**config.mk**
```make
export PLATFORM = asap7
export DESIGN_NAME = gci_irq_arbiter
export DESIGN_NICKNAME = d
export VERILOG_FILES = /design/src/rtl/gci_irq_arbiter.sv
export SDC_FILE = /design/constraint.sdc
export NUM_CORES = 1
export LEC_CHECK = 0
export ABC_AREA = 1
export BUFFER_PORTS_ARGS = -buffer_cell BUFx3_ASAP7_75t_R
export CAP_MARGIN = 20
export CORE_ASPECT_RATIO = 1.75
export CORE_MARGIN = 1.5
export CORE_UTILIZATION = 51
export CORNER = WC
export CTS_BUF_LIST = BUFx8_ASAP7_75t_R
export DETAILED_ROUTE_END_ITERATION = 8
export PLACE_DENSITY_LB_ADDON = 0.2
export REMOVE_ABC_BUFFERS = 1
export SLEW_MARGIN = 30
export SYNTH_ARGS = -nofsm -noshare
export SYNTH_HDL_FRONTEND = slang
export SYNTH_SLANG_ARGS = --single-unit
```
**constraint.sdc**
```tcl
# times in ps, capacitances in fF
create_clock -name iCLOCK -period 4980 [get_ports iCLOCK]
set_clock_uncertainty 20 [all_clocks]
set_input_delay 747 -clock iCLOCK [delete_from_list [all_inputs] [get_ports iCLOCK]]
set_output_delay 747 -clock iCLOCK [all_outputs]
set_load 3 [all_outputs]
```
**src/rtl/gci_irq_arbiter.sv**
```systemverilog
// GCI interrupt arbiter: per-node enable/mode gating, optional rising-edge pending latch,
// priority pick with lowest-index tie-break, and a VALID/ACK handshake toward the core.
`default_nettype none

module gci_irq_arbiter #(
  parameter int P_NODE_N  = 8,
  parameter int P_PRI_W   = 8,
  parameter int P_ENTRY_W = 5,
  parameter int P_NUM_W   = 6
) (
  input  logic                          iCLOCK,
  input  logic                          inRESET,
  input  logic                          iIRQ_CTRL_REQ,
  input  logic [P_ENTRY_W-1:0]          iIRQ_CTRL_ENTRY,
  input  logic                          iIRQ_CTRL_INFO_MASK,
  input  logic                          iIRQ_CTRL_INFO_VALID,
  input  logic [1:0]                    iIRQ_CTRL_INFO_MODE,
  input  logic                          iNODEINF_VALID,
  input  logic [P_NODE_N*P_PRI_W-1:0]   iNODE_PRIORITY,
  input  logic [P_NODE_N-1:0]           iNODE_IRQ,
  output logic [P_NODE_N-1:0]           oNODE_ACK,
  output logic                          oNODE_IRQ_BUSY,
  output logic                          oIRQ_EMPTY,
  output logic                          oIRQ_VALID,
  output logic [P_NUM_W-1:0]            oIRQ_NUM,
  input  logic                          iIRQ_ACK
);

  typedef enum logic {
    IDLE     = 1'b0,
    ACK_WAIT = 1'b1
  } stateT;

  stateT                 state;
  stateT                 stateNext;

  logic [P_NODE_N-1:0]   entValid;
  logic [P_NODE_N-1:0]   entMask;
  logic [1:0]            entMode [P_NODE_N];
  logic [P_NODE_N-1:0]   pending;
  logic [P_NODE_N-1:0]   irqPrev;

  logic [P_NODE_N-1:0]   ctrlHit;
  logic [P_NODE_N-1:0]   nodeEn;
  logic [P_NODE_N-1:0]   edgeMode;
  logic [P_NODE_N-1:0]   rise;
  logic [P_NODE_N-1:0]   req;
  logic [P_NODE_N-1:0]   grantVec;

  logic                  winAny;
  logic                  winFound;
  logic [P_NUM_W-1:0]    winIdx;
  logic [P_PRI_W-1:0]    winPri;
  logic                  grant;
  logic [P_NUM_W-1:0]    irqNum;

  // Per-node gating; an out-of-range control index simply matches no node
  always_comb begin
    ctrlHit  = '0;
    nodeEn   = '0;
    edgeMode = '0;
    rise     = '0;
    req      = '0;
    for (int i = 0; i < P_NODE_N; i++) begin
      ctrlHit[i]  = iIRQ_CTRL_REQ && (iIRQ_CTRL_ENTRY == P_ENTRY_W'(i));
      nodeEn[i]   = !entValid[i] || entMask[i];
      edgeMode[i] = (entMode[i] == 2'b01);
      rise[i]     = iNODE_IRQ[i] && !irqPrev[i];
      req[i]      = nodeEn[i] && (edgeMode[i] ? pending[i] : iNODE_IRQ[i]);
    end
  end

  // Strict greater-than keeps the lowest index on equal priority
  always_comb begin
    winFound = 1'b0;
    winIdx   = '0;
    winPri   = '0;
    for (int i = 0; i < P_NODE_N; i++) begin
      if (req[i] && (!winFound || (iNODE_PRIORITY[i*P_PRI_W +: P_PRI_W] > winPri))) begin
        winFound = 1'b1;
        winPri   = iNODE_PRIORITY[i*P_PRI_W +: P_PRI_W];
        winIdx   = P_NUM_W'(i);
      end
    end
    winAny = |req;
  end

  always_ff @(posedge iCLOCK or negedge inRESET) begin
    if (!inRESET) begin
      state <= IDLE;
    end else begin
      state <= stateNext;
    end
  end

  always_comb begin
    stateNext  = state;
    grant      = 1'b0;
    oIRQ_VALID = 1'b0;
    case (state)
      IDLE: begin
        if (winAny && iNODEINF_VALID) begin
          grant     = 1'b1;
          stateNext = ACK_WAIT;
        end
      end
      ACK_WAIT: begin
        oIRQ_VALID = 1'b1;
        if (iIRQ_ACK) begin
          stateNext = IDLE;
        end
      end
      default: stateNext = IDLE;
    endcase
  end

  always_comb begin
    grantVec = '0;
    for (int i = 0; i < P_NODE_N; i++) begin
      grantVec[i] = grant && (winIdx == P_NUM_W'(i));
    end
  end

  always_ff @(posedge iCLOCK or negedge inRESET) begin
    if (!inRESET) begin
      irqNum <= '0;
    end else if (grant) begin
      irqNum <= winIdx + P_NUM_W'(1);
    end
  end

  // A rise coinciding with a grant re-arms the latch; a control write always wins
  always_ff @(posedge iCLOCK or negedge inRESET) begin
    if (!inRESET) begin
      pending <= '0;
      irqPrev <= '0;
    end else begin
      pending <= ((pending & ~grantVec) | (rise & nodeEn & edgeMode)) & ~ctrlHit;
      irqPrev <= iNODE_IRQ;
    end
  end

  always_ff @(posedge iCLOCK or negedge inRESET) begin
    if (!inRESET) begin
      entValid <= '0;
      entMask  <= '0;
      for (int i = 0; i < P_NODE_N; i++) begin
        entMode[i] <= 2'b00;
      end
    end else begin
      for (int i = 0; i < P_NODE_N; i++) begin
        if (ctrlHit[i]) begin
          entValid[i] <= iIRQ_CTRL_INFO_VALID;
          entMask[i]  <= iIRQ_CTRL_INFO_MASK;
          entMode[i]  <= iIRQ_CTRL_INFO_MODE;
        end
      end
    end
  end

  assign oNODE_ACK      = grantVec;
  assign oNODE_IRQ_BUSY = !iNODEINF_VALID;
  assign oIRQ_EMPTY     = (state == IDLE) && !winAny;
  assign oIRQ_NUM       = irqNum;

endmodule

`default_nettype wire
```
==> results of run 1 <==
[state kept, by name (all words and copies together) (netlist names)]
name	count
entMode	16
entMask	8
entValid	8
irqPrev	8
pending	8
oIRQ_NUM	4
state	1
[power by group through the flow]
stage	registers, W	clock network (W)	logic [W]
after floorplan	0.0000146	0	0.000113
after global placement	0.0000147	0	0.000128
after detailed placement	0.0000147	0	0.000129
after CTS	0.0000145	0.00000682	0.000129
after global routing	0.0000147	0.00000710	0.000137
final	0.0000145	0.00000676	0.000129
[metrics by stage]
| step | hold slack, ps | power (W) | setup WS, ps | cell area, µm² |
|---|---|---|---|---|
| 2_1_floorplan | 63.8 | 0.000127 | 787 | 131 |
| 3_3_place_gp | 67.7 | 0.000142 | 749 | 145 |
| 3_5_place_dp | 69.5 | 0.000144 | 700 | 145 |
| 4_1_cts | 69.1 | 0.000150 | 700 | 147 |
| 5_1_grt | 72.3 | 0.000159 | 586 | 147 |
| 6_report | 67.7 | 0.000150 | 737 | 147 |
[synth_stat cells (2+ instances only)]
cell type	number	area, µm²
AND2x2	19	1.66
AND3x1	10	0.875
AND3x4	2	0.408
AO21x1	46	4.02
AOI21x1	144	16.8
AOI22x1	3	0.437
BUFx12f	3	0.787
BUFx2	19	1.39
BUFx3	5	0.437
BUFx4f	2	0.233
BUFx6f	7	1.02
DFFASRHQNx1	53	20.1
INVx1	215	9.40
INVx2	7	0.408
NAND2x1	174	15.2
NAND2x2	10	1.46
NAND3x1	29	4.65
NAND3x2	2	0.583
NOR2x1	160	14.0
NOR2x2	13	1.90
NOR3x1	63	10.1
NOR3x2	2	0.583
OA21x2	5	0.510
OAI21x1	195	22.7
OAI22x1	2	0.292
OR3x1	5	0.437
OR4x1	7	0.714
XOR2x2	6	0.962
[layout make-up]
cell class                 instances  area (µm²)  share of cell area, %
tie                               55        2.41                   1.63
clock buffer                       6        1.05                  0.712
tap                              156        4.55                   3.09
sequential                        53        20.1                   13.6
clock inverter                     2       0.408                  0.277
multi-input combinational        899        98.6                   66.9
timing repair buffer             120        10.4                   7.07
inverter                         223        9.89                   6.71
[routing by layer]
metal / share of wire, % / track usage, % / routed length (µm) / vias to the layer above
M5: 3.4 / 1.68 / 87 / 0
M7: 0 / 0 / 0 / -
M6: 0 / 0 / 0 / 0
M1: - / - / - / 4137
M2: 33 / 16.5 / 839 / 5201
M4: 5.3 / 1.37 / 137 / 60
M3: 59 / 21.8 / 1510 / 302
[worst max-delay path: cells and delay by family]
kind                   cells  cell delay (ps)
AO/OA/AOI/OAI             20              759
XOR/XNOR                   1               62
buffers and inverters     13              538
AND/OR/NAND/NOR           36             1341
[cells by family after synthesis]
group           Yosys count
flops                    53
buf+inv                 260
compound gates          396
xor+xnor                  6
other cells               2
simple gates            497
[worst paths after layout]
check                                   from           end  slack [ps]  cells past startpoint
worst min register to register         state         state          68                      1
worst max register to register   entMode[15]    pending[5]        2080                     67
max in group asynchronous            inRESET   oIRQ_NUM[3]        4195                      1
worst min-delay path                   state         state          68                      1
worst max-delay path            iNODE_IRQ[0]  oNODE_ACK[1]         737                     70
min in group asynchronous            inRESET   entValid[1]         690                      1
[cells in the final DEF, fill, tap and decap left out, types with 12 or more instances in the layout]
master	count
DFFASRHQNx1	53
INVx1	215
OAI21x1	195
NAND3x1	29
BUFx3	104
AO21x1	46
NAND2x1	174
NOR3x1	63
AOI21x1	144
AND2x2	19
NOR2x2	13
NOR2x1	160
BUFx2	12
TIEHIx1	53
==> metrics.yaml, run 1 <==
hold_viol_final: 0
crit_path_max_incr_delay_ps: 140
clock_latency_ps: 71
powerDensity_nw_per_um2: 1020
die_area_um2: 370
synth_compound_area_share_pct: 33.9
grt_pass1_wl_mm: 4.36
layout_min_cycle_time_ps: 4243
syn_to_final_growth_pct: 11.1
finalMaxSlewViolations: 0
die_h_um: 24.3
drt-total-wl_mm: 2.58
rows: 78
place.port_buffers: 100
cts_tree: "built"
switching_power_w: 0.0000901
synth_cell_types: 34
path_max_fanout: 16
worst_setup_path_start_kind: "input port"
cp-end-kind: "primary output"
arrival_ps: 3476
grt-ovfl-total: 0
fp.coreArea_um2: 256
swShare_pct: 60.0
start_util_pct: 51.8
cts-root-buf: "BUFx8"
post_cts_resized: 0
p_clk_share_pct: 4.5
worst_pin_slew_ps: 209
avgViaCountPerCell: 6.41
synth_xor_area_share_pct: 0.726
gp_congestion: 0.591
grt_usage_pct: 8.72
synth_comb_area_leader: "simple AND/OR/NAND/NOR gates"
synth_top_flop_cell: "DFFASRHQNx1"
clockBufferDepth: 2
drtPass1Iterations: 4
yosysSeqAreaShare_pct: 15.2
crit_type: "input port to primary output"
synthSimpleGateAreaFrac_pct: 39.7
synthCells: 1214
relSlewSlack_pct: 34.7
period_share_pct: 85.2
yosysWarningCount: 1
drtIter0Drc: 130
synthAdderAreaFrac_pct: 0
setup_viol: 0
crit_path_frequent_cell: "NAND2x1"
slowest_stage: "NOR2x1"
outcome: "finished clean"
numCtsBuffers: 5
cts.sinks: 53
async_reset_ff_share_pct: 100
fillerInstances: 1536
hold_path_class: "flip-flop to flip-flop"
cap_viol_max_count: 0
grt_pass1_vias: 9736
synth_area_um2: 133
ctsHoldBuffers: 0
peakVddDrop_mv: 0.337
die_width_um: 15.2
intPower_w: 0.0000588
p_leak_nw: 1300
nets: 1443
n_antenna_cell: 0
max_freq_ghz: 0.236
required_ps: 4213
clk_pin_slew_ps: 28
yosys_register_bits: 53
finalSetupTns_ps: 0
grt_max_degree: 54
comb_power_share_pct: 85.8
final_cells: 1514
dp_cells: 1500
ant_nets: 0
rsz0062_at_grt: "false"
hpwl_mm: 2.34
drive_above_1_share_pct: 14.4
via_count: 9700
num_io_pins: 103
wl_per_cell_um: 1.70
drc: 0
post_cts.repair.setup_buffers: 0
htreeDepth: 2
postSynthAreaPerCell_um2: 0.109
final_util_pct: 57.6
seqPwrFrac_pct: 9.7
Note: power is estimated with default switching activity, not from simulation.
==> run 2, diff against run 1 <==
- ABC_AREA: 1 -> unset
==> run 2 against run 1 <==
- via count is 13% lower
- core utilization is 0.95 points higher
- synthesized cell count is 30% lower
- critical path depth is 29 lower
- combinational power is 40% lower
- sequential cell count stayed put
- cell area is 23% lower
- critical path type unchanged
- largest cell class unchanged
==> metrics.yaml, run 2 <==
drt-total-wl_mm: 2.50  # -3.1%
hold_path_class: "flip-flop to flip-flop"
path_max_fanout: 21  # +5
synth_top_area_share_pct: 19.9  # +2.7 points
required_ps: 4213  # about the same
worst_setup_path_start_kind: "input port"
place.port_buffers: 100  # unchanged
htreeDepth: 2  # unchanged
ant_nets: 0  # unchanged
synthCells: 844  # -30%
die_h_um: 21.6  # -11%
fp.coreArea_um2: 194  # -24%
synth_comb_area_leader: "compound AO/OA/AOI/OAI gates"
largest_register_ffs: 16  # unchanged
relSlewSlack_pct: 36.8  # +2.2 points
final_common_cell: "INVx1"
die_area_um2: 295  # -20%
synthAdderAreaFrac_pct: 1.04  # +1.0 points
outcome: "finished clean"
layout_min_cycle_time_ps: 4006  # -237 ps
peakVddDrop_mv: 0.457  # +35%
grt_usage_pct: 10.0  # +1.3 points
crit_type: "input port to primary output"
cts.sinks: 53  # unchanged
pre_cts_ws_ps: 995  # +295 ps
crit_path_max_incr_delay_ps: 101  # -39 ps
cp-end-kind: "primary output"
synth_common_cells: "INVx1 (102), AO21x1 (63), NAND2x1 (62)"
synth_top_flop_cell: "DFFASRHQNx1"
numCtsBuffers: 5  # unchanged
synthSimpleGateAreaFrac_pct: 28.3  # -11 points
rsz0062_at_grt: "false"
hold_viol_final: 0  # unchanged
synth_top_cell_by_area: "DFFASRHQNx1"
setup_viol: 0  # unchanged
synth_compound_area_share_pct: 35.8  # +1.9 points
avgViaCountPerCell: 7.60  # +19%
clock_latency_ps: 71  # about the same
num_io_pins: 103  # unchanged
yosys_register_bits: 53  # unchanged
start_util_pct: 52.0  # +0.22 points
postSynthAreaPerCell_um2: 0.120  # +9.7%
arrival_ps: 3239  # -237 ps
finalMaxSlewViolations: 0  # unchanged
cap_viol_max_count: 0  # unchanged
p_leak_nw: 1130  # -14%
drtIter0Drc: 157  # +21%
grt_max_degree: 54  # unchanged
fillerInstances: 1159  # -25%
yosysSeqAreaShare_pct: 19.9  # +4.7 points
cts_tree: "built"
max_freq_ghz: 0.250  # +5.9%
ctsHoldBuffers: 0  # unchanged
synth_most_common_cell: "INVx1"
wl_per_cell_um: 2.26  # +33%
crit_path_frequent_cell: "AO21x1"
powerDensity_nw_per_um2: 856  # -16%
timing.final.ws_setup_ps: 974  # +237 ps
drc: 0  # unchanged
slowest_stage: "AOI21x1"
async_reset_ff_share_pct: 100  # unchanged
synth_xor_area_share_pct: 6.60  # +5.9 points
post_cts_resized: 0  # unchanged
yosysWarningCount: 1  # unchanged
synth_area_um2: 101  # -24%
cts-root-buf: "BUFx8"
syn_to_final_growth_pct: 12.5
grt_pass1_wl_mm: 3.84  # -12%
gp_congestion: 0.576  # -2.6%
synth_cell_types: 51  # +50%
nets: 1056  # -27%
drive_above_1_share_pct: 38.0  # +24 points
clk_pin_slew_ps: 28  # about the same
drtPass1Iterations: 4  # unchanged
mostFrequentLayoutCells: "INVx1 (102), BUFx3 (101), AO21x1 (63), NAND2x1 (62), AND2x2 (59)"
clockBufferDepth: 2  # unchanged
finalSetupTns_ps: 0  # unchanged
worst_pin_slew_ps: 202  # -6.99 ps
hpwl_mm: 2.11  # -9.7%
synth_area_leaders: "DFFASRHQNx1 (20%), AO21x1 (5.4%), OA21x2 (5.4%)"
die_width_um: 13.6  # -10%
grt-ovfl-total: 0  # unchanged
period_share_pct: 80.4  # -4.8 points
largest-register: "entMode"
post_cts.repair.setup_buffers: 0  # unchanged
grt_pass1_vias: 7708  # -21%
rows: 68  # -13%
via_count: 8416  # -13%
n_antenna_cell: 0  # unchanged
run 2: cell count changes after synthesis, moves of 24 or more:
cell / change
NAND3x1: -26
NAND2x1: -112
INVx1: -113
NOR2x1: -126
XNOR2x2: +31
OA21x2: +49
NOR3x1: -59
OR3x1: +28
OR2x2: +24
AND2x2: +40
AND4x1: +24
AOI21x1: -122
OA211x2: +34
OAI21x1: -168
run 2: final timing paths:
path | endpoint | slack [ps] | start | depth (start not counted)
worst max register to register | oIRQ_NUM[2] | 2345 | entMode[14] | 39
worst min register to register | state | 71 | state | 1
min in group asynchronous | entMode[4] | 688 | inRESET | 1
worst max-delay path | oNODE_ACK[4] | 974 | iNODE_PRIORITY[9] | 41
worst min-delay path | state | 71 | state | 1
max in group asynchronous | pending[2] | 4196 | inRESET | 1
run 2: cells by family (layout without fill, tap and decap cells):
kind of cell | after synthesis | after routing
DFF | 53 | 53
xor gates and xnor gates | 41 | 41
AOI/OAI and AO/OA | 292 | 292
other | 2 | 55
adders and majority gates | 8 | 8
buffers and inverters | 142 | 216
and+or+nand+nor | 306 | 306
run 2: report_power, final:
part | switching (W) | internal [W]
combinational | 0.0000397 | 0.0000366
clock | 0.00000321 | 0.00000286
sequential | 0.00000164 | 0.0000123
run 2: through the flow:
stage                     power [W]  cell area, µm²  hold slack (ps)  utilization [%]  std cells
after global routing       0.000101             114             74.2             58.6       1107
after detailed placement  0.0000907             112             71.1             57.8       1095
final                     0.0000974             114             71.2             58.6       1107
after floorplan           0.0000788            99.6             63.7                -        859
after global placement    0.0000904             112             70.3             57.8       1095
after CTS                 0.0000968             113             70.7             58.3       1103
run 2: worst max-delay path: cells and delay by family:
kind / cells / cell delay, ps
XOR/XNOR: 3 / 186
AND/OR/NAND/NOR: 11 / 616
AO/OA/AOI/OAI: 22 / 1503
buffers and inverters: 5 / 171
run 2: per-layer routing:
layer | up-vias | wire [µm] | GRT usage, %
M7 | - | 0 | 0
M6 | 0 | 0 | 0
M5 | 0 | 95 | 2.52
M4 | 69 | 168 | 1.43
M3 | 406 | 1470 | 25.3
M2 | 4702 | 765 | 18.2
M1 | 3239 | - | -
run 2: area by class of cell:
cell class,count,area (µm²),share of cell area (%)
Clock buffer,5,0.875,0.769
Clock inverter,3,0.204,0.179
Inverter,104,4.58,4.02
Multi-Input combinational cell,647,72.5,63.7
Sequential cell,53,20.1,17.7
Tap cell,136,3.97,3.49
Tie cell,55,2.41,2.11
Timing Repair Buffer,104,9.17,8.06
==> run 3, diff against run 2 <==
- clock period: 4980 -> 3450 ps (I/O delays scaled with it)
==> run 3 against run 2 <==
- wire length rose by 0.88%
- sequential cell count did not move
- largest power group unchanged
- critical endpoint is now oNODE_ACK[6]
- clock power rose by 47%
- cell count rose by 0.63%
==> metrics.yaml, run 3 (same netlist as run 2, synthesis figures left out) <==
final_util_pct: 58.8  # +0.29 points
p_clk_share_pct: 6.3  # about the same
layout_min_cycle_time_ps: 3346
dr_wl_m3_mm: 1.51  # +2.5%
switching_power_w: 0.0000651  # +46%
gp_congestion: 0.570  # -1.0%
hold_viol_final: 0  # unchanged
hpwl_mm: 2.15  # +1.8%
arrival_ps: 2808  # -431 ps
post_cts_resized: 0  # unchanged
powerDensity_nw_per_um2: 1240  # +45%
place.port_buffers: 100  # unchanged
rsz0062_at_grt: "false"
ant_nets: 0  # unchanged
period_share_pct: 97.0
die_area_um2: 295  # unchanged
r2r_start: "entMode[14]"
grt_pass1_wl_mm: 3.88  # +1.1%
timing.final.ws_setup_ps: 104  # -870 ps
htreeDepth: 2  # unchanged
drive_above_1_share_pct: 38.3  # +0.34 points
die_h_um: 21.6  # unchanged
hold_ws_ps: 73.3  # +2.07 ps
relSlewSlack_pct: 34.5  # -2.3 points
cts.sinks: 53  # unchanged
cap_viol_max_count: 0  # unchanged
swShare_pct: 45.9  # +0.18 points
seqPwrFrac_pct: 14.3  # -0.2 points
pre_cts_ws_ps: 86.2  # -909 ps
largest_register_ffs: 16  # unchanged
worstReg2RegEnd: "oIRQ_NUM[1]"
hold_path_class: "flip-flop to flip-flop"
finalSetupTns_ps: 0  # unchanged
crit_path_max_incr_delay_ps: 103  # +2 ps
crit_start: "iNODE_PRIORITY[9]"
grt_max_degree: 54  # unchanged
required_ps: 2913  # -1300 ps
drtPass1Iterations: 4  # unchanged
clk_pin_slew_ps: 29  # about the same
die_width_um: 13.6  # unchanged
final_common_cell: "INVx1"
drtIter0Drc: 175  # +11%
peakVddDrop_mv: 0.569  # +25%
worst_pin_slew_ps: 210  # +7.47 ps
p_leak_nw: 1130  # +0.76%
num_io_pins: 103  # unchanged
intPower_w: 0.0000756  # +46%
worst_setup_path_start_kind: "input port"
mostFrequentLayoutCells: "INVx1 (103), BUFx3 (100), AO21x1 (63), NAND2x1 (62), AND2x2 (59)"
fp.coreArea_um2: 194  # unchanged
wl_per_cell_um: 2.26  # +0.25%
drt-total-wl_mm: 2.52  # +0.88%
cts_tree: "built"
nets: 1063  # +0.66%
drc: 0  # unchanged
n_antenna_cell: 0  # unchanged
clockBufferDepth: 2  # unchanged
numCtsBuffers: 5  # unchanged
crit_type: "input port to primary output"
crit_path_end: "oNODE_ACK[6]"
setup_viol: 0  # unchanged
grt_pass1_vias: 7826  # +1.5%
crit_path_frequent_cell: "OA21x2"
comb_power_share_pct: 79.4  # about the same
syn_to_final_growth_pct: 13.1
slowest_stage: "OA211x2"
finalMaxSlewViolations: 0  # unchanged
outcome: "finished clean"
r2r_cells: 38  # -2.6%
max_freq_ghz: 0.299
start_util_pct: 52.0  # unchanged
grt_usage_pct: 10.1  # +0.075 points
m4RoutedLength_um: 160  # -4.8%
cts-root-buf: "BUFx8"
path_max_fanout: 21  # unchanged
largest-register: "entMode"
hold_path_startpoint: "state"
rows: 68  # unchanged
wl_m2_um: 763  # -0.26%
cp-end-kind: "primary output"
clock_latency_ps: 71  # about the same
avgViaCountPerCell: 7.50  # -1.4%
grt-ovfl-total: 0  # unchanged
via_count: 8353  # -0.75%
r2r_slack_ps: 1003  # -1342 ps
-- run 3: cell count changes in the layout (fill, tap and decap cells not counted) --
cell	before	now
INVx3	2	0
INVx4	0	2
BUFx6f	0	2
BUFx4f	2	0
INVx2	3	2
INVx1	102	103
BUFx3	101	100
BUFx2	0	8
-- run 3: repair_timing --
action | in CTS | in global routing
endpoints found under the hold margin | 0 | 0
hold buffers | 0 | 0
endpoints found under the setup margin | 0 | 6
setup buffers | 0 | 3
-- run 3: worst max-delay path: cells and delay by family --
family          cells  cell delay (ps)
buf+inv             5              221
compound gates     22             1244
xor+xnor            3              183
simple gates       11              627
-- run 3: stage by stage --
step                instance area (µm²)  std cells  total power (W)
floorplan                          99.6        859         0.000113
global placement                    113       1103         0.000131
detailed placement                  113       1103         0.000132
CTS                                 114       1111         0.000141
global route                        114       1114         0.000147
finish                              114       1114         0.000142
-- run 3: worst min-delay path by stage --
stage,to,slack [ps],cells after the start
after floorplan,state,64,1
after global placement,state,74,1
after detailed placement,state,74,1
after CTS,state,73,1
after global routing,state,77,1
final,state,73,1
-- run 3: final cells by class --
cell class / count / area, µm²
tie cells: 55 / 2.41
repair buffers: 111 / 9.72
flip-flops and latches: 53 / 20.1
clock inverters: 3 / 0.219
fillers: 1181 / 80.0
well taps: 136 / 3.97
multi-input cells: 647 / 72.5
clock buffers: 5 / 0.875
inverters: 104 / 4.58
-- run 3: power by group through the flow --
| stage | Combinational [W] | Clock [W] | Sequential (W) |
|---|---|---|---|
| after floorplan | 0.0000932 | 0 | 0.0000202 |
| after global placement | 0.000111 | 0 | 0.0000205 |
| after detailed placement | 0.000111 | 0 | 0.0000205 |
| after CTS | 0.000111 | 0.00000897 | 0.0000203 |
| after global routing | 0.000117 | 0.00000940 | 0.0000205 |
| final | 0.000113 | 0.00000895 | 0.0000203 |
-- run 3: layer usage --
metal | global-route usage (%) | part of all wire [%] | vias to the layer above
M2 | 18.1 | 30 | 4612
M3 | 25.7 | 60 | 423
M5 | 2.33 | 3.6 | 0
M7 | 0 | 0 | -
M6 | 0 | 0 | 0
M1 | - | - | 3252
M4 | 1.57 | 6.3 | 66
